The PDK used here is ASAP7 with modified .lib files: the timing, capacitance and power values were changed, while the .lef, .gds and wire RC files are unchanged. All results below are for the modified .lib, and differ from what the original PDK gives.

### config.mk
export PLATFORM = asap7
export DESIGN_NAME = i2s_receiver
export DESIGN_NICKNAME = d
export VERILOG_FILES = /design/src/rtl/i2s_receiver_pkg.sv /design/src/rtl/i2s_rx_sync.sv /design/src/rtl/i2s_receiver.sv
export SDC_FILE = /design/constraint.sdc
export NUM_CORES = 1
export LEC_CHECK = 0
export BC_NLDM_LIB_FILES = /design/modified/asap7sc7p5t_AO_RVT_FF_nldm_211120.lib /design/modified/asap7sc7p5t_INVBUF_RVT_FF_nldm_220122.lib /design/modified/asap7sc7p5t_OA_RVT_FF_nldm_211120.lib /design/modified/asap7sc7p5t_SIMPLE_RVT_FF_nldm_211120.lib /design/modified/asap7sc7p5t_SEQ_RVT_FF_nldm_220123.lib
export BUFFER_PORTS_ARGS = -buffer_cell BUFx2_ASAP7_75t_R
export CORE_MARGIN = 1
export CORE_UTILIZATION = 45
export CORNER = BC
export DETAILED_ROUTE_END_ITERATION = 8
export GPL_ROUTABILITY_DRIVEN = 0
export SYNTH_ARGS = -nofsm -noshare
export SYNTH_HDL_FRONTEND = slang
export SYNTH_SLANG_ARGS = --single-unit
### constraint.sdc
# times in ps, capacitances in fF
create_clock -name in_clk -period 260 [get_ports in_clk]
set_clock_uncertainty 10 [all_clocks]
set_input_delay 39 -clock in_clk [delete_from_list [all_inputs] [get_ports in_clk]]
set_output_delay 39 -clock in_clk [all_outputs]
set_load 2 [all_outputs]
### src/rtl/i2s_receiver_pkg.sv
// Shared constants and helpers for the I2S slave receiver.
// The channel codes and sample/frame widths are the same ones the I2S transmitter uses.
package i2s_receiver_pkg;

    localparam int   I2S_SAMPLE_W = 16;
    localparam int   I2S_FRAME_W  = 32;
    localparam logic CH_L         = 1'b0;
    localparam logic CH_R         = 1'b1;

    // Average of two signed 16-bit samples: a signed 17-bit sum, shifted right arithmetically by one.
    function automatic logic [15:0] avg_s16(input logic [15:0] a, input logic [15:0] b);
        logic [16:0] sum;
        sum = {a[15], a} + {b[15], b};
        return sum[16:1];
    endfunction

endpackage

### src/rtl/i2s_rx_sync.sv
// Input synchroniser for the external I2S pins, plus a bck rising-edge detector.
// bck, lrck and sdin go through chains of equal depth, so all three stay time-aligned.
module i2s_rx_sync #(
    parameter int SYNC_STAGES = 2
) (
    input  logic in_clk,
    input  logic reset,
    input  logic bck,
    input  logic lrck,
    input  logic sdin,
    output logic bck_rise,
    output logic lrck_s,
    output logic sdin_s
);

    logic [SYNC_STAGES-1:0] bck_sync_q;
    logic [SYNC_STAGES-1:0] lrck_sync_q;
    logic [SYNC_STAGES-1:0] sdin_sync_q;
    logic                   bck_dly_q;

    // Shift the external pins through the synchroniser chains and hold the previous bck.
    always_ff @(posedge in_clk or posedge reset) begin
        if (reset) begin
            bck_sync_q  <= '0;
            lrck_sync_q <= '0;
            sdin_sync_q <= '0;
            bck_dly_q   <= 1'b0;
        end else begin
            bck_sync_q  <= {bck_sync_q[SYNC_STAGES-2:0], bck};
            lrck_sync_q <= {lrck_sync_q[SYNC_STAGES-2:0], lrck};
            sdin_sync_q <= {sdin_sync_q[SYNC_STAGES-2:0], sdin};
            bck_dly_q   <= bck_sync_q[SYNC_STAGES-1];
        end
    end

    assign bck_rise = bck_sync_q[SYNC_STAGES-1] & ~bck_dly_q;
    assign lrck_s   = lrck_sync_q[SYNC_STAGES-1];
    assign sdin_s   = sdin_sync_q[SYNC_STAGES-1];

endmodule

### src/rtl/i2s_receiver.sv
// I2S slave receiver: deserialises 16-bit left/right samples (MSB first, left on lrck=0) and
// presents one {left,right} frame per lrck period on a valid/ready interface.
// Optional feature: define I2S_RX_DECIM_EN to add decim_22k_in. When it is high, pairs of
// frames are averaged per channel, giving one output per two frames.
module i2s_receiver
    import i2s_receiver_pkg::*;
#(
    parameter int SAMPLE_W    = I2S_SAMPLE_W,
    parameter int SLOT_MAX    = 32,
    parameter int SYNC_STAGES = 2
) (
    input  logic                  in_clk,
    input  logic                  reset,
    input  logic                  bck,
    input  logic                  lrck,
    input  logic                  sdin,
`ifdef I2S_RX_DECIM_EN
    input  logic                  decim_22k_in,
`endif
    output logic                  out_valid,
    input  logic                  out_ready,
    output logic [2*SAMPLE_W-1:0] out_data,
    output logic                  overflow_tick,
    output logic                  sync_err_tick,
    output logic                  locked
);

    localparam int             CNT_W      = $clog2(SLOT_MAX + 1);
    localparam int             FW         = 2 * SAMPLE_W;
    localparam logic [CNT_W-1:0] CNT_SAMPLE = CNT_W'(SAMPLE_W);
    localparam logic [CNT_W-1:0] CNT_MAX    = CNT_W'(SLOT_MAX);
    localparam logic [CNT_W-1:0] CNT_ONE    = CNT_W'(1);

    logic bck_rise_s;
    logic lrck_s;
    logic sdin_s;

    i2s_rx_sync #(
        .SYNC_STAGES (SYNC_STAGES)
    ) u_sync (
        .in_clk   (in_clk),
        .reset    (reset),
        .bck      (bck),
        .lrck     (lrck),
        .sdin     (sdin),
        .bck_rise (bck_rise_s),
        .lrck_s   (lrck_s),
        .sdin_s   (sdin_s)
    );

    // Framer state. primed: lrck_prev holds a real sample. slot_act: a true slot start has been seen
    // since reset, so bits are counted and short slots count as sync errors.
    logic                primed_q,    primed_d;
    logic                slot_act_q,  slot_act_d;
    logic                lrck_prev_q, lrck_prev_d;
    logic                ch_q,        ch_d;
    logic [CNT_W-1:0]    bit_cnt_q,   bit_cnt_d;
    logic [SAMPLE_W-1:0] shreg_q,     shreg_d;
    logic [SAMPLE_W-1:0] left_buf_q,  left_buf_d;
    logic                left_ok_q,   left_ok_d;
    logic                locked_q,    locked_d;
    logic                sync_err_q,  sync_err_d;
    logic [CNT_W-1:0]    cnt_n_s;
    logic                emit_s;
    logic [FW-1:0]       emit_data_s;

    // Output register state.
    logic                out_valid_q, out_valid_d;
    logic [FW-1:0]       out_data_q,  out_data_d;
    logic                ovf_q,       ovf_d;

`ifdef I2S_RX_DECIM_EN
    logic                decim_q,     decim_d;
    logic                phase_q,     phase_d;
    logic [FW-1:0]       pair_q,      pair_d;
`endif

    // Slot counting, shifting, framing and (optionally) pair decimation; advances on bck rises only.
    always_comb begin
        primed_d    = primed_q;
        slot_act_d  = slot_act_q;
        lrck_prev_d = lrck_prev_q;
        ch_d        = ch_q;
        bit_cnt_d   = bit_cnt_q;
        shreg_d     = shreg_q;
        left_buf_d  = left_buf_q;
        left_ok_d   = left_ok_q;
        locked_d    = locked_q;
        sync_err_d  = 1'b0;
        cnt_n_s     = bit_cnt_q;
        emit_s      = 1'b0;
        emit_data_s = {left_buf_q, shreg_q};
`ifdef I2S_RX_DECIM_EN
        decim_d     = decim_q;
        phase_d     = phase_q;
        pair_d      = pair_q;
`endif
        if (bck_rise_s) begin
            lrck_prev_d = lrck_s;
            primed_d    = 1'b1;
            if (!primed_q) begin
                // First rise after reset only establishes the lrck reference.
                bit_cnt_d = '0;
            end else if (lrck_s != lrck_prev_q) begin
                bit_cnt_d  = '0;
                ch_d       = lrck_s;
                slot_act_d = 1'b1;
                if (slot_act_q && (bit_cnt_q < CNT_SAMPLE)) begin
                    sync_err_d = 1'b1;
                    locked_d   = 1'b0;
                    left_ok_d  = 1'b0;
`ifdef I2S_RX_DECIM_EN
                    phase_d    = 1'b0;
`endif
                end else begin
                    sync_err_d = 1'b0;
                end
`ifdef I2S_RX_DECIM_EN
                if ((lrck_s == CH_L) && (decim_22k_in != decim_q)) begin
                    decim_d = decim_22k_in;
                    phase_d = 1'b0;
                end else begin
                    decim_d = decim_q;
                end
`endif
            end else if (slot_act_q) begin
                cnt_n_s   = (bit_cnt_q >= CNT_MAX) ? CNT_MAX : (bit_cnt_q + CNT_ONE);
                bit_cnt_d = cnt_n_s;
                if ((cnt_n_s >= CNT_ONE) && (cnt_n_s <= CNT_SAMPLE)) begin
                    shreg_d = {shreg_q[SAMPLE_W-2:0], sdin_s};
                end else begin
                    shreg_d = shreg_q;
                end
                if (cnt_n_s == CNT_SAMPLE) begin
                    if (ch_q == CH_L) begin
                        left_buf_d = shreg_d;
                        left_ok_d  = 1'b1;
                    end else if (left_ok_q) begin
                        left_ok_d   = 1'b0;
                        locked_d    = 1'b1;
                        emit_data_s = {left_buf_q, shreg_d};
`ifdef I2S_RX_DECIM_EN
                        if (decim_q) begin
                            if (!phase_q) begin
                                pair_d  = {left_buf_q, shreg_d};
                                phase_d = 1'b1;
                                emit_s  = 1'b0;
                            end else begin
                                phase_d     = 1'b0;
                                emit_s      = 1'b1;
                                emit_data_s = {avg_s16(pair_q[FW-1:SAMPLE_W], left_buf_q),
                                               avg_s16(pair_q[SAMPLE_W-1:0], shreg_d)};
                            end
                        end else begin
                            emit_s = 1'b1;
                        end
`else
                        emit_s = 1'b1;
`endif
                    end else begin
                        // Right sample with no held left: drop it so frames start on a left slot.
                        left_ok_d = 1'b0;
                    end
                end else begin
                    left_ok_d = left_ok_q;
                end
            end else begin
                bit_cnt_d = bit_cnt_q;
            end
        end else begin
            primed_d = primed_q;
        end
    end

    // Output register: load a new frame unless the pending one is still unaccepted.
    always_comb begin
        out_valid_d = out_valid_q & ~out_ready;
        out_data_d  = out_data_q;
        ovf_d       = 1'b0;
        if (emit_s) begin
            if (out_valid_q && !out_ready) begin
                ovf_d = 1'b1;
            end else begin
                out_data_d  = emit_data_s;
                out_valid_d = 1'b1;
            end
        end else begin
            ovf_d = 1'b0;
        end
    end

    // State and output flops.
    always_ff @(posedge in_clk or posedge reset) begin
        if (reset) begin
            primed_q    <= 1'b0;
            slot_act_q  <= 1'b0;
            lrck_prev_q <= 1'b0;
            ch_q        <= CH_L;
            bit_cnt_q   <= '0;
            shreg_q     <= '0;
            left_buf_q  <= '0;
            left_ok_q   <= 1'b0;
            locked_q    <= 1'b0;
            sync_err_q  <= 1'b0;
            out_valid_q <= 1'b0;
            out_data_q  <= '0;
            ovf_q       <= 1'b0;
`ifdef I2S_RX_DECIM_EN
            decim_q     <= 1'b0;
            phase_q     <= 1'b0;
            pair_q      <= '0;
`endif
        end else begin
            primed_q    <= primed_d;
            slot_act_q  <= slot_act_d;
            lrck_prev_q <= lrck_prev_d;
            ch_q        <= ch_d;
            bit_cnt_q   <= bit_cnt_d;
            shreg_q     <= shreg_d;
            left_buf_q  <= left_buf_d;
            left_ok_q   <= left_ok_d;
            locked_q    <= locked_d;
            sync_err_q  <= sync_err_d;
            out_valid_q <= out_valid_d;
            out_data_q  <= out_data_d;
            ovf_q       <= ovf_d;
`ifdef I2S_RX_DECIM_EN
            decim_q     <= decim_d;
            phase_q     <= phase_d;
            pair_q      <= pair_d;
`endif
        end
    end

    assign out_valid     = out_valid_q;
    assign out_data      = out_data_q;
    assign overflow_tick = ovf_q;
    assign sync_err_tick = sync_err_q;
    assign locked        = locked_q;

endmodule

### asap7_excerpts/config.mk
# Excerpt of asap7/config.mk
# The design's config.mk overrides what is set with ?=.
export DONT_USE_CELLS          = *x1p*_ASAP7* *xp*_ASAP7*
export DONT_USE_CELLS          += SDF* ICG*
export IO_PLACER_H             ?= M4
export IO_PLACER_V             ?= M5
export PLACE_DENSITY ?= 0.60
export MIN_ROUTING_LAYER       ?= M2
export MIN_CLK_ROUTING_LAYER   ?= M4
export MAX_ROUTING_LAYER       ?= M7
### asap7_excerpts/tech.lef
# Excerpt of asap7/lef/asap7_tech_1x_201209.lef
LAYER M2
  TYPE ROUTING ;
  DIRECTION HORIZONTAL ;
  WIDTH 0.018 ;
  PITCH 0.045 0.036 ;
END M2
LAYER M3
  TYPE ROUTING ;
  DIRECTION VERTICAL ;
  PITCH 0.036 ;
  WIDTH 0.018 ;
END M3
LAYER M4
  TYPE ROUTING ;
  DIRECTION HORIZONTAL ;
  PITCH 0.048 ;
  WIDTH 0.024 ;
END M4
LAYER M5
  TYPE ROUTING ;
  DIRECTION VERTICAL ;
  PITCH 0.048 ;
  WIDTH 0.024 ;
END M5
LAYER M6
  TYPE ROUTING ;
  DIRECTION HORIZONTAL ;
  PITCH 0.064 ;
  WIDTH 0.032 ;
END M6
LAYER M7
  TYPE ROUTING ;
  DIRECTION VERTICAL ;
  PITCH 0.064 ;
  WIDTH 0.032 ;
  TYPE ROUTING ;
  DIRECTION VERTICAL ;
END M7
# Excerpt of asap7/lef/asap7sc7p5t_28_R_1x_220121a.lef
SITE asap7sc7p5t
  CLASS CORE ;
  SIZE 0.054 BY 0.270 ;
END asap7sc7p5t
### asap7_excerpts/setRC.tcl
# Excerpt of asap7/setRC.tcl
# kohm/um and fF/um, for estimates until the routed wires are extracted.
set_layer_rc -layer M2 -resistance 4.62311E-02 -capacitance 1.84542E-01
set_layer_rc -layer M3 -resistance 3.63251E-02 -capacitance 1.53955E-01
set_layer_rc -layer M4 -resistance 2.03083E-02 -capacitance 1.89434E-01
set_layer_rc -layer M5 -resistance 1.93005E-02 -capacitance 1.71593E-01
set_layer_rc -layer M6 -resistance 1.18619E-02 -capacitance 1.76146E-01
set_layer_rc -layer M7 -resistance 1.25311E-02 -capacitance 1.47030E-01
set_wire_rc -signal -resistance 3.23151E-02 -capacitance 1.73323E-01
set_wire_rc -clock -resistance 5.13971E-02 -capacitance 1.44549E-01
### asap7_excerpts/modified/cells.lib
/* modified .lib: these are not the original PDK's values */
/* An excerpt, not the whole library; the values are the modified ones that the flow read. Cells:
   for some kinds of gate, the type with the most instances after synthesis. Some cells of the worst
   setup path after layout are included. Some of that path's arcs have their delay table, with only
   the index points near the path's slews and loads. Further tables are examples, with their first
   few index points only. All files have the units and conditions of the first. Other cells,
   attributes and tables are omitted. */
/* /design/modified/asap7sc7p5t_AO_RVT_FF_nldm_211120.lib (modified) */
library (asap7sc7p5t_AO_RVT_FF_nldm_211120) {
  delay_model : table_lookup;
  capacitive_load_unit (1,ff);
  leakage_power_unit : "1pW";
  time_unit : "1ps";
  voltage_unit : "1V";
  input_threshold_pct_fall : 50;
  input_threshold_pct_rise : 50;
  nom_voltage : 0.77;
  output_threshold_pct_fall : 50;
  output_threshold_pct_rise : 50;
  slew_lower_threshold_pct_fall : 10;
  slew_lower_threshold_pct_rise : 10;
  slew_upper_threshold_pct_fall : 90;
  slew_upper_threshold_pct_rise : 90;
  lu_table_template (delay_template_7x7_x1) {
    variable_1 : input_net_transition;
    variable_2 : total_output_net_capacitance;
  }
  cell (AOI21x1_ASAP7_75t_R) {
    area : 0.11664;
    leakage_power () {
      value : 90.4877;
    }
    pin (Y) {
      direction : output;
      function : "(!A1 * !B) + (!A2 * !B)";
      timing () {
        related_pin : "A1";
        timing_sense : negative_unate;
        timing_type : combinational;
        cell_rise (delay_template_7x7_x1) {
          index_1 ("5, 10");
          index_2 ("0.36, 0.72, 1.44");
          values ( \
            "6.62464, 7.77485, 9.96641", \
            "7.66827, 8.94696, 11.1765" \
          );
        }
      }
    }
    pin (A1) {
      direction : input;
      capacitance : 1.11581;
    }
    pin (A2) {
      direction : input;
      capacitance : 0.980793;
    }
    pin (B) {
      direction : input;
      capacitance : 1.11746;
    }
  }
}
/* /design/modified/asap7sc7p5t_INVBUF_RVT_FF_nldm_220122.lib (modified) */
library (asap7sc7p5t_INVBUF_RVT_FF_nldm_211120) {
  lu_table_template (delay_template_7x7_x1) {
    variable_1 : input_net_transition;
    variable_2 : total_output_net_capacitance;
  }
  cell (BUFx2_ASAP7_75t_R) {
    area : 0.0729;
    leakage_power () {
      value : 80.0203;
    }
    pin (Y) {
      direction : output;
      function : "A";
    }
    pin (A) {
      direction : input;
      capacitance : 0.530879;
    }
  }
  cell (BUFx6f_ASAP7_75t_R) {
    area : 0.1458;
    pin (Y) {
      direction : output;
      function : "A";
      timing () {
        related_pin : "A";
        timing_sense : positive_unate;
        timing_type : combinational;
        cell_rise (delay_template_7x7_x1) {
          index_1 ("10, 20");
          index_2 ("23.04, 46.08, 92.16");
          values ( \
            "20.7028, 30.1896, 49.1642", \
            "23.0689, 32.5751, 51.4565" \
          );
        }
      }
    }
    pin (A) {
      direction : input;
      capacitance : 1.22651;
    }
  }
  cell (INVx1_ASAP7_75t_R) {
    area : 0.04374;
    leakage_power () {
      value : 25.7668;
    }
    pin (Y) {
      direction : output;
      function : "!A";
      timing () {
        related_pin : "A";
        timing_sense : negative_unate;
        timing_type : combinational;
        cell_rise (delay_template_7x7_x1) {
          index_1 ("5, 10, 20");
          index_2 ("0.72, 1.44, 2.88");
          values ( \
            "4.32437, 5.96865, 9.18842", \
            "5.55498, 7.36882, 10.5741", \
            "7.29653, 9.70586, 13.5024" \
          );
        }
      }
    }
    pin (A) {
      direction : input;
      capacitance : 0.793111;
    }
  }
}
/* /design/modified/asap7sc7p5t_OA_RVT_FF_nldm_211120.lib (modified) */
library (asap7sc7p5t_OA_RVT_FF_nldm_211120) {
  lu_table_template (delay_template_7x7_x1) {
    variable_1 : input_net_transition;
    variable_2 : total_output_net_capacitance;
  }
  power_lut_template (power_template_7x7_x1) {
    variable_1 : input_transition_time;
    variable_2 : total_output_net_capacitance;
  }
  cell (OAI21x1_ASAP7_75t_R) {
    area : 0.11664;
    leakage_power () {
      value : 134.615;
    }
    pin (Y) {
      direction : output;
      function : "(!A1 * !A2) + (!B)";
      timing () {
        related_pin : "A2";
        timing_sense : negative_unate;
        timing_type : combinational;
        cell_rise (delay_template_7x7_x1) {
          index_1 ("40, 80");
          index_2 ("0.72, 1.44, 2.88");
          values ( \
            "15.6581, 18.7929, 24.2767", \
            "20.3283, 24.2114, 30.9772" \
          );
        }
      }
      internal_power () {
        related_pin : "B";
        when : "(!A1 * A2)";
        rise_power (power_template_7x7_x1) {
          index_1 ("5, 10");
          index_2 ("0.72, 1.44");
          values ( \
            "0.430398, 0.43872", \
            "0.420427, 0.425449" \
          );
        }
      }
    }
    pin (A1) {
      direction : input;
      capacitance : 1.43748;
    }
    pin (A2) {
      direction : input;
      capacitance : 1.25155;
    }
    pin (B) {
      direction : input;
      capacitance : 1.59951;
    }
  }
}
/* /design/modified/asap7sc7p5t_SIMPLE_RVT_FF_nldm_211120.lib (modified) */
library (asap7sc7p5t_SIMPLE_RVT_FF_nldm_250407) {
  lu_table_template (delay_template_7x7) {
    variable_1 : input_net_transition;
    variable_2 : total_output_net_capacitance;
  }
  power_lut_template (power_template_7x7) {
    variable_1 : input_transition_time;
    variable_2 : total_output_net_capacitance;
  }
  cell (AND2x2_ASAP7_75t_R) {
    area : 0.08748;
    cell_leakage_power : 133.429;
    leakage_power () {
      value : 133.429;
    }
    pin (Y) {
      direction : output;
      function : "(A * B)";
      timing () {
        related_pin : "A";
        timing_sense : positive_unate;
        timing_type : combinational;
        cell_rise (delay_template_7x7) {
          index_1 ("5, 10");
          index_2 ("1.44, 2.88");
          values ( \
            "13.6336, 15.9681", \
            "14.5436, 16.8759" \
          );
        }
      }
    }
    pin (A) {
      direction : input;
      capacitance : 0.599459;
    }
    pin (B) {
      direction : input;
      capacitance : 0.611632;
    }
  }
  cell (NAND2x1_ASAP7_75t_R) {
    area : 0.08748;
    cell_leakage_power : 54.7671;
    leakage_power () {
      value : 54.7671;
    }
    pin (Y) {
      direction : output;
      function : "(!A) + (!B)";
      timing () {
        related_pin : "A";
        timing_sense : negative_unate;
        timing_type : combinational;
        cell_rise (delay_template_7x7) {
          index_1 ("5, 10");
          index_2 ("0.72, 1.44");
          values ( \
            "9.61613, 12.0989", \
            "11.6485, 14.1462" \
          );
        }
      }
    }
    pin (A) {
      direction : input;
      capacitance : 1.1653;
    }
    pin (B) {
      direction : input;
      capacitance : 1.16699;
    }
  }
  cell (NOR2x1_ASAP7_75t_R) {
    area : 0.08748;
    cell_leakage_power : 67.4332;
    leakage_power () {
      value : 67.4332;
    }
    pin (Y) {
      direction : output;
      function : "(!A * !B)";
    }
    pin (A) {
      direction : input;
      capacitance : 0.980496;
    }
    pin (B) {
      direction : input;
      capacitance : 0.993771;
    }
  }
  cell (NOR2x2_ASAP7_75t_R) {
    area : 0.1458;
    pin (Y) {
      direction : output;
      function : "(!A * !B)";
      timing () {
        related_pin : "A";
        timing_sense : negative_unate;
        timing_type : combinational;
        cell_fall (delay_template_7x7) {
          index_1 ("20, 40, 80");
          index_2 ("11.52, 23.04, 46.08");
          values ( \
            "23.2706, 36.5027, 62.8596", \
            "29.3908, 42.8424, 69.1834", \
            "38.3779, 54.8779, 81.9164" \
          );
        }
      }
    }
    pin (A) {
      direction : input;
      capacitance : 1.89748;
    }
    pin (B) {
      direction : input;
      capacitance : 2.00392;
    }
  }
  cell (OR4x1_ASAP7_75t_R) {
    area : 0.10206;
    cell_leakage_power : 66.2414;
    leakage_power () {
      value : 66.2414;
    }
    pin (Y) {
      direction : output;
      function : "(A) + (B) + (C) + (D)";
      internal_power () {
        related_pin : "D";
        rise_power (power_template_7x7) {
          index_1 ("5, 10");
          index_2 ("0.72, 1.44, 2.88");
          values ( \
            "0.490292, 0.506256, 0.520832", \
            "0.486045, 0.502273, 0.51569" \
          );
        }
      }
    }
    pin (A) {
      direction : input;
      capacitance : 0.551821;
    }
    pin (B) {
      direction : input;
      capacitance : 0.515462;
    }
    pin (C) {
      direction : input;
      capacitance : 0.514361;
    }
    pin (D) {
      direction : input;
      capacitance : 0.529572;
    }
  }
  cell (OR5x1_ASAP7_75t_R) {
    area : 0.11664;
    pin (Y) {
      direction : output;
      function : "(A) + (B) + (C) + (D) + (E)";
      timing () {
        related_pin : "E";
        timing_sense : positive_unate;
        timing_type : combinational;
        cell_rise (delay_template_7x7) {
          index_1 ("10, 20, 40");
          index_2 ("2.88, 5.76, 11.52");
          values ( \
            "15.8935, 21.4019, 32.1089", \
            "18.0219, 23.5074, 34.2119", \
            "21.2879, 26.7835, 37.4919" \
          );
        }
      }
    }
    pin (A) {
      direction : input;
      capacitance : 0.476566;
    }
    pin (B) {
      direction : input;
      capacitance : 0.438882;
    }
    pin (C) {
      direction : input;
      capacitance : 0.437198;
    }
    pin (D) {
      direction : input;
      capacitance : 0.437539;
    }
    pin (E) {
      direction : input;
      capacitance : 0.471785;
    }
  }
  cell (TIEHIx1_ASAP7_75t_R) {
    area : 0.04374;
    cell_leakage_power : 0.864846;
    leakage_power () {
      value : 0.864846;
    }
    pin (H) {
      direction : output;
      function : "1";
    }
  }
  cell (XNOR2x2_ASAP7_75t_R) {
    area : 0.16038;
    cell_leakage_power : 148.19;
    leakage_power () {
      value : 148.19;
    }
    pin (Y) {
      direction : output;
      function : "(A * B) + (!A * !B)";
    }
    pin (A) {
      direction : input;
      capacitance : 0.984838;
    }
    pin (B) {
      direction : input;
      capacitance : 0.923049;
    }
  }
  cell (XOR2x2_ASAP7_75t_R) {
    area : 0.16038;
    pin (Y) {
      direction : output;
      function : "(A * !B) + (!A * B)";
      timing () {
        related_pin : "B";
        timing_sense : non_unate;
        timing_type : combinational;
        cell_rise (delay_template_7x7) {
          index_1 ("20, 40, 80, 160");
          index_2 ("1.44, 2.88");
          values ( \
            "28.6358, 31.2855", \
            "33.1089, 35.7467", \
            "39.6295, 42.2708", \
            "49.2706, 51.917" \
          );
        }
      }
    }
    pin (A) {
      direction : input;
      capacitance : 0.906202;
    }
    pin (B) {
      direction : input;
      capacitance : 0.984383;
    }
  }
}
/* /design/modified/asap7sc7p5t_SEQ_RVT_FF_nldm_220123.lib (modified) */
library (asap7sc7p5t_SEQ_RVT_FF_nldm_220123) {
  lu_table_template (delay_template_7x7) {
    variable_1 : input_net_transition;
    variable_2 : total_output_net_capacitance;
  }
  power_lut_template (passive_power_template_7x1) {
    variable_1 : input_transition_time;
  }
  cell (DFFASRHQNx1_ASAP7_75t_R) {
    area : 0.37908;
    leakage_power () {
      value : 228.805;
    }
    pin (QN) {
      direction : output;
      function : "IQN";
      timing () {
        related_pin : "CLK";
        timing_sense : non_unate;
        timing_type : rising_edge;
        cell_rise (delay_template_7x7) {
          index_1 ("10, 20");
          index_2 ("1.44, 2.88, 5.76, 11.52");
          values ( \
            "47.8811, 54.5301, 65.5607, 84.3707", \
            "50.9685, 57.6169, 68.6509, 87.4538" \
          );
        }
      }
    }
    pin (CLK) {
      direction : input;
      capacitance : 0.508184;
      internal_power () {
        when : "(!D * !RESETN * !SETN * !QN)";
        rise_power (passive_power_template_7x1) {
          index_1 ("5, 10");
          values ( \
            "0.612135, 0.603278" \
          );
        }
      }
    }
    pin (D) {
      direction : input;
      capacitance : 0.629663;
    }
    pin (RESETN) {
      direction : input;
      capacitance : 0.810938;
    }
    pin (SETN) {
      direction : input;
      capacitance : 1.1761;
    }
    ff (IQN,IQNN) {
      clear : "!SETN";
      clocked_on : "CLK";
      next_state : "!D";
      preset : "!RESETN";
    }
  }
}
The following results are with the modified .lib, not the original.
After elaboration in Yosys (flattened, before gate mapping)
Cells that the tools add are included.
{ "word_totals": {"in_bits": 6, "reg_bits": 86, "word_cells": 85, "out_inout_bits": 36} }
{ "classes": {"n_mux": 37, "n_lt_le_gt_ge": 4, "bitwise": 7, "n_eq_ne": 4, "reduce_logical": 15, "add_sub_neg": 1} }
{ "op_table": {"columns": ["op", "n"], "rows": [
  ["$mux 16", 8],
  ["$mux 1", 25],
  ["$mux 6", 4],
  ["$reduce_bool 2->1", 4],
  ["$reduce_and 7->1", 1],
  ["$add 6x1->6 const B", 1],
  ["$eq 6x5->1 const B", 1],
  ["$ge 6x1->1 const B", 1],
  ["$ge 6x6->1 const B", 1],
  ["$le 6x5->1 const B", 1],
  ["$lt 6x5->1 const B", 1],
  ["$reduce_and 6->1", 1],
  ["$not 1->1", 5],
  ["$reduce_and 5->1", 1],
  ["$reduce_and 2->1", 2],
  ["$reduce_and 4->1", 1],
  ["$logic_and 1x1->1", 3],
  ["$ne 3x1->1 const B", 1],
  ["$reduce_and 3->1", 1],
  ["$and 1x1->1", 2],
  ["$ne 2x1->1 const B", 1],
  ["$logic_not 1->1", 1],
  ["$ne 1x1->1", 1]
]} }

Longest topological paths before layout
{ "logic_depth": {"word_depth": 12, "depth_mapped": 7, "depth_no_buf": 4} }

Hierarchy
From an unflattened synthesis, not the netlist that was laid out.
{ "hier_totals": {"cells_unflattened": 406, "area_unflattened_um2": 60.522} }
{ "modules_own_cells": {"columns": ["module", "cells_per_inst", "seq_area_each_um2", "instances", "area_per_inst_um2"], "rows": [
  ["i2s_receiver", 390, 29.568, 1, 57.343],
  ["i2s_rx_sync", 16, 2.654, 1, 3.178]
]} }

Worst setup path before layout
OpenSTA, ideal clock, no wires.
{ "synth_timing": {"path_type": "register to register", "start": "register bit_cnt_q[0]", "end": "register out_data_q[19] (netlist: out_data[19])", "t_required_ps": 233.2, "path_buffers": 2, "t_arrival_ps": 177.6, "setup_time_ps": 16.8, "synth_period_minus_slack_ps": 204.4, "slack_ps": 55.6, "path_stages_with_launch": 7, "cell_sequence": "DFFASRHQNx1 -> OR4x1 -> OR5x1 -> BUFx6f -> NOR3x2 -> BUFx6f -> OA21x2"} }
{ "synth_between": {"elab_chain_len": 9, "word_cells_on_any_way": 10, "cone_classes": "add/sub: 1; order compare: 1; eq/ne: 1; mux: 6; reduce/logical: 1"} }
{ "synth_rtl": {"columns": ["element", "line", "text"], "rows": [
  ["start: declaration", "i2s_receiver.sv:57", "logic [CNT_W-1:0] bit_cnt_q, bit_cnt_d;"],
  ["start signal: assignment", "i2s_receiver.sv:218", "bit_cnt_q <= bit_cnt_d;"],
  ["$add 6x1->6 or $ge 6x6->1 (tied branches)", "i2s_receiver.sv:127", "cnt_n_s = (bit_cnt_q >= CNT_MAX) ? CNT_MAX : (bit_cnt_q + CNT_ONE);"],
  ["$mux 6 (*)", "i2s_receiver.sv:127", null],
  ["$eq 6x5->1 (*)", "i2s_receiver.sv:134", "if (cnt_n_s == CNT_SAMPLE) begin"],
  ["$mux 1 (*)", "i2s_receiver.sv:134", null],
  ["$mux 1 (*)", "i2s_receiver.sv:126", "end else if (slot_act_q) begin"],
  ["$mux 1 (*)", "i2s_receiver.sv:104", "end else if (lrck_s != lrck_prev_q) begin"],
  ["$mux 1 (*)", "i2s_receiver.sv:101", "if (!primed_q) begin"],
  ["$mux 1 (*)", "i2s_receiver.sv:98", "if (bck_rise_s) begin"],
  ["$reduce_and 2->1 (no line) (*)", null, null],
  ["end signal: assignment", "i2s_receiver.sv:225", "out_data_q <= out_data_d;"],
  ["end: declaration", "i2s_receiver.sv:69", "logic [FW-1:0] out_data_q, out_data_d;"]
]} }
Every way passes the cells marked *; elsewhere a longest branch is shown, timed or not.
A chain may end at the register's enable or synchronous reset.

Worst setup path in the final report
{ "layout_timing": {"start": "register lrck_prev_q", "end": "register left_buf_q[15]"} }
{ "layout_between": {"elab_chain_len": 3} }
{ "layout_rtl": {"columns": ["element", "line", "text"], "rows": [
  ["start: declaration", "i2s_receiver.sv:55", "logic lrck_prev_q, lrck_prev_d;"],
  ["start signal: assignment", "i2s_receiver.sv:216", "lrck_prev_q <= lrck_prev_d;"],
  ["$ne 1x1->1", "i2s_receiver.sv:104", null],
  ["$not 1->1 (no line)", null, null],
  ["$reduce_and 6->1 (no line)", null, null],
  ["end signal: assignment", "i2s_receiver.sv:220", "left_buf_q <= left_buf_d;"],
  ["end: declaration", "i2s_receiver.sv:59", "logic [SAMPLE_W-1:0] left_buf_q, left_buf_d;"]
]} }
Every way passes these cells.

Cells and area after synthesis, for the excerpt's cell types
{ "synth_cells_by_type": {"columns": ["cell", "n", "area_um2"], "rows": [
  ["DFFASRHQNx1", 86, 32.601],
  ["INVx1", 69, 3.018],
  ["OR4x1", 37, 3.776],
  ["OAI21x1", 36, 4.199],
  ["AOI21x1", 19, 2.216],
  ["AND2x2", 19, 1.662],
  ["BUFx2", 17, 1.239],
  ["NOR2x1", 5, 0.437],
  ["BUFx6f", 4, 0.583],
  ["NAND2x1", 3, 0.262],
  ["OR5x1", 2, 0.233],
  ["XNOR2x2", 1, 0.160],
  ["XOR2x2", 1, 0.160],
  ["NOR2x2", 1, 0.146],
  ["TIEHIx1", 1, 0.044],
  ["other types (14)", 100, 9.637],
  ["total", 401, 60.376]
]} }

Cell delays on the worst setup path of the routed design
Loads are pin plus wire capacitance. Wire resistance can move a delay away from a plain table lookup.
{ "layout_launch": {"path_type": "register to register", "launch_clk_at_ps": 43.0} }
{ "layout_arcs": {"columns": ["cell", "pins", "edges", "input_wire_delay_ps", "input_transition_ps", "load_cap_fF", "cell_delay_ps"], "rows": [
  ["DFFASRHQNx1", "CLK -> QN", "rise -> rise", 0.0, 18.0, 4.38, 62.6],
  ["XOR2x2", "B -> Y", "rise -> rise", 0.2, 42.4, 2.52, 35.4],
  ["OR5x1", "E -> Y", "rise -> rise", 0.3, 12.9, 3.67, 17.9],
  ["BUFx6f", "A -> Y", "rise -> rise", 0.2, 18.1, 36.71, 25.1],
  ["NOR2x2", "A -> Y", "rise -> fall", 3.3, 42.0, 22.24, 40.4],
  ["OAI21x1", "A2 -> Y", "fall -> rise", 4.2, 68.4, 0.84, 19.6]
]} }
{ "layout_capture": {"t_arrival_ps": 252.3, "t_required_ps": 276.7, "slack_ps": 24.4} }

The following results are with the modified .lib, not the original.
==> results.toml <==
[timing]
max_freq_mhz = 4244
rsz0062_at_grt = "no"
holdWs_ps = -3.195
fin_setup_tns_ps = 0
setup_slack_ps = 24.39
period_needed_ps = 235.6
hold_viol = 1
worst_pin_slew_ps = 118.0
finalCritPeriodShare_pct = 90.62
finalSetupViolCount = 0
max-slew-margin-rel_pct = 63.14
drv_slew = 0

[cells_and_area]
final_util_pct = 53.89
final-instance-count-excl-fill = 622
layout-drive-gt1-share_pct = 23.42
nNetsFinal = 539
n_antenna_cell = 0
fillers = 750
multi_input_area_um2 = 22.34
area_delta_synth_final_pct = 16.98
regArea_um2 = 32.60

[placed_design]
dp_slack_ps = 28.58
placed_cells = 596
hpwl_um = 788.4
port_buffers = 41

[worst_setup_path]
reg2reg_slack_ps = 24
startpoint_type = "register"
cp.required_ps = 277
cp-end-kind = "register"
arrival_ps = 252
path_class = "register to register"
cp_max_fo = 51

[routing]
route.m3.wl_um = 570
routed_wl_mm = 1.112
wl_m2_um = 434
viasPerCell = 6.505
drtPass1Iterations = 4
ant_nets = 0
drt_iter0_markers = 90
route.detailed.drc = 0
wire_per_inst_um = 1.788
vias = 4046
m4WireLength_um = 71

[cts]
cts_inserted_buffers = 9
tritoncts = "done"
cts.clk_slew.worst_paths_ps = 18
insertion_delay_ps = 43
max-clock-path-buffers = 2
cts_sinks = 86
htree_num_levels = 3
root_buffer = "BUFx4"

[worst_hold_path]
hp-class = "primary input to asynchronous set/reset pin"

[synth]
yosys.area.top_type_share_pct = 54.00
synthTopCellsByCount = "86 x DFFASRHQNx1, 69 x INVx1, 37 x OR4x1"
async_flop_share_pct = 100.0
synthesis.area_um2 = 60.38
synth_top_area_cell = "DFFASRHQNx1"
yosys-top-cells-area = "DFFASRHQNx1 54%, OAI21x1 7.0%, OR4x1 6.3%, INVx1 5.0%, AOI21x1 3.7%"
syn-instance-count = 401
yosys.cell_types.count = 29
synth.yosys.seq_area_share_pct = 54.00
yosys_warnings = 1
ys.flop_type = "DFFASRHQNx1"
synth_seq_cells = 86
synth.most_common_cell = "DFFASRHQNx1"
syn_avg_cell_area_um2 = 0.1506

[floorplanning]
start_util_pct = 46.07
ioPinCount = 42
fp.dieW_um = 13.58
fp.dieArea_um2 = 184.5
dieHeight_um = 13.58
core_um2 = 131.0
rows = 42

[pwr]
leakage_nw = 37.90
p_per_area_nw_per_um2 = 22950
ir_drop_mv = 7.121

[global_routing]
grt_pass1_vias = 3743
grt_first_pass_wirelength_mm = 1.855
grt_max_degree = 52
gr-usage-all-layers_pct = 7.933
gr-total-overflow = 0

[outcome]
violations = "hold timing"
status = "finished, violations left"

[run]
maxCapViolCount = 0
[through the flow]
step                area, um^2  total power, mW
floorplan                64.09            1.287
global placement         68.39            1.333
detailed placement       68.39            1.338
CTS                      70.55            1.626
global route             70.63            1.661
finish                   70.63            1.621
[report_power, final]
part | leakage (nW) | internal (mW) | switching [mW] | total (mW)
Clock | 0.973 | 0.132 | 0.169 | 0.301
Sequential | 11.8 | 0.904 | 0.0712 | 0.976
Combinational | 25.1 | 0.192 | 0.153 | 0.344
[final timing paths]
kind                                                     start                               to  depth (start not counted)
worst max-delay path                   lrck_prev_q$_DFFE_PP0P_       left_buf_q[15]$_DFFE_PP0P_                          5
worst min-delay path                                     reset  u_sync.lrck_sync_q[0]$_DFF_PP0_                          2
worst max register to register         lrck_prev_q$_DFFE_PP0P_       left_buf_q[15]$_DFFE_PP0P_                          5
worst min register to register  u_sync.bck_sync_q[0]$_DFF_PP0_   u_sync.bck_sync_q[1]$_DFF_PP0_                          1
max in group asynchronous                                reset        left_buf_q[4]$_DFFE_PP0P_                          3
min in group in_clk                                  out_ready              out_valid$_DFF_PP0_                          3
[kinds of logic (layout without fill, tap and decap cells)]
| logic type | count (synthesis) | count (layout) | share of synthesized area (%) |
|---|---|---|---|
| AOI/OAI and AO/OA | 97 | 97 | 17.48 |
| buffers and inverters | 96 | 148 | 8.935 |
| xor gates and xnor gates | 2 | 2 | 0.5313 |
| other | 1 | 86 | 0.07245 |
| and+or+nand+nor | 119 | 119 | 18.98 |
| DFF | 86 | 86 | 54.00 |
[metal layers]
| metal | track usage (%) | vias to the layer above | part of all wire [%] |
|---|---|---|---|
| M7 | 0 | - | 0 |
| M6 | 0 | 0 | 0 |
| M5 | 2.963 | 0 | 3.3 |
| M4 | 1.890 | 41 | 6.4 |
| M3 | 15.91 | 176 | 51 |
| M2 | 18.21 | 2301 | 39 |
| M1 | - | 1528 | - |
[cell usage in the layout (no fill, tap or decap), types with 20 or more instances in the layout]
cell	count
BUFx2	53
DFFASRHQNx1	86
INVx1	68
OA21x2	20
OAI21x1	36
OR3x1	23
OR4x1	37
TIEHIx1	86
[final cells by class]
cell class                 instances  area share (%)
tie                               86           5.326
timing repair buffer              63           6.998
tap                               84           3.468
inverter                          69           4.294
clock buffer                      13           1.837
clock inverter                     3          0.2890
sequential                        86           46.16
multi-input combinational        218           31.63
[worst max-delay path: stages, from the launching register on]
cell and delay [ps]:
DFFASRHQNx1 63, XOR2x2 35, OR5x1 18, BUFx6f 25, NOR2x2 40, OAI21x1 20
[sequential cells by signal, indices dropped and copies added (netlist names)]
signal / cells
bit_cnt_q: 6
ch_q: 1
left_buf_q: 16
left_ok_q: 1
locked: 1
lrck_prev_q: 1
out_data: 32
out_valid: 1
overflow_tick: 1
primed_q: 1
shreg_q: 16
slot_act_q: 1
sync_err_tick: 1
u_sync.bck_dly_q: 1
u_sync.bck_sync_q: 2
u_sync.lrck_sync_q: 2
u_sync.sdin_sync_q: 2
[timing repair]
action | 4_1_cts | 5_1_grt
hold buffers | 9 | 1
setup buffers | 0 | 0
hold endpoints to repair | 5 | 1
gates resized for setup | 0 | 0
Note: power is estimated with default switching activity, not from simulation.
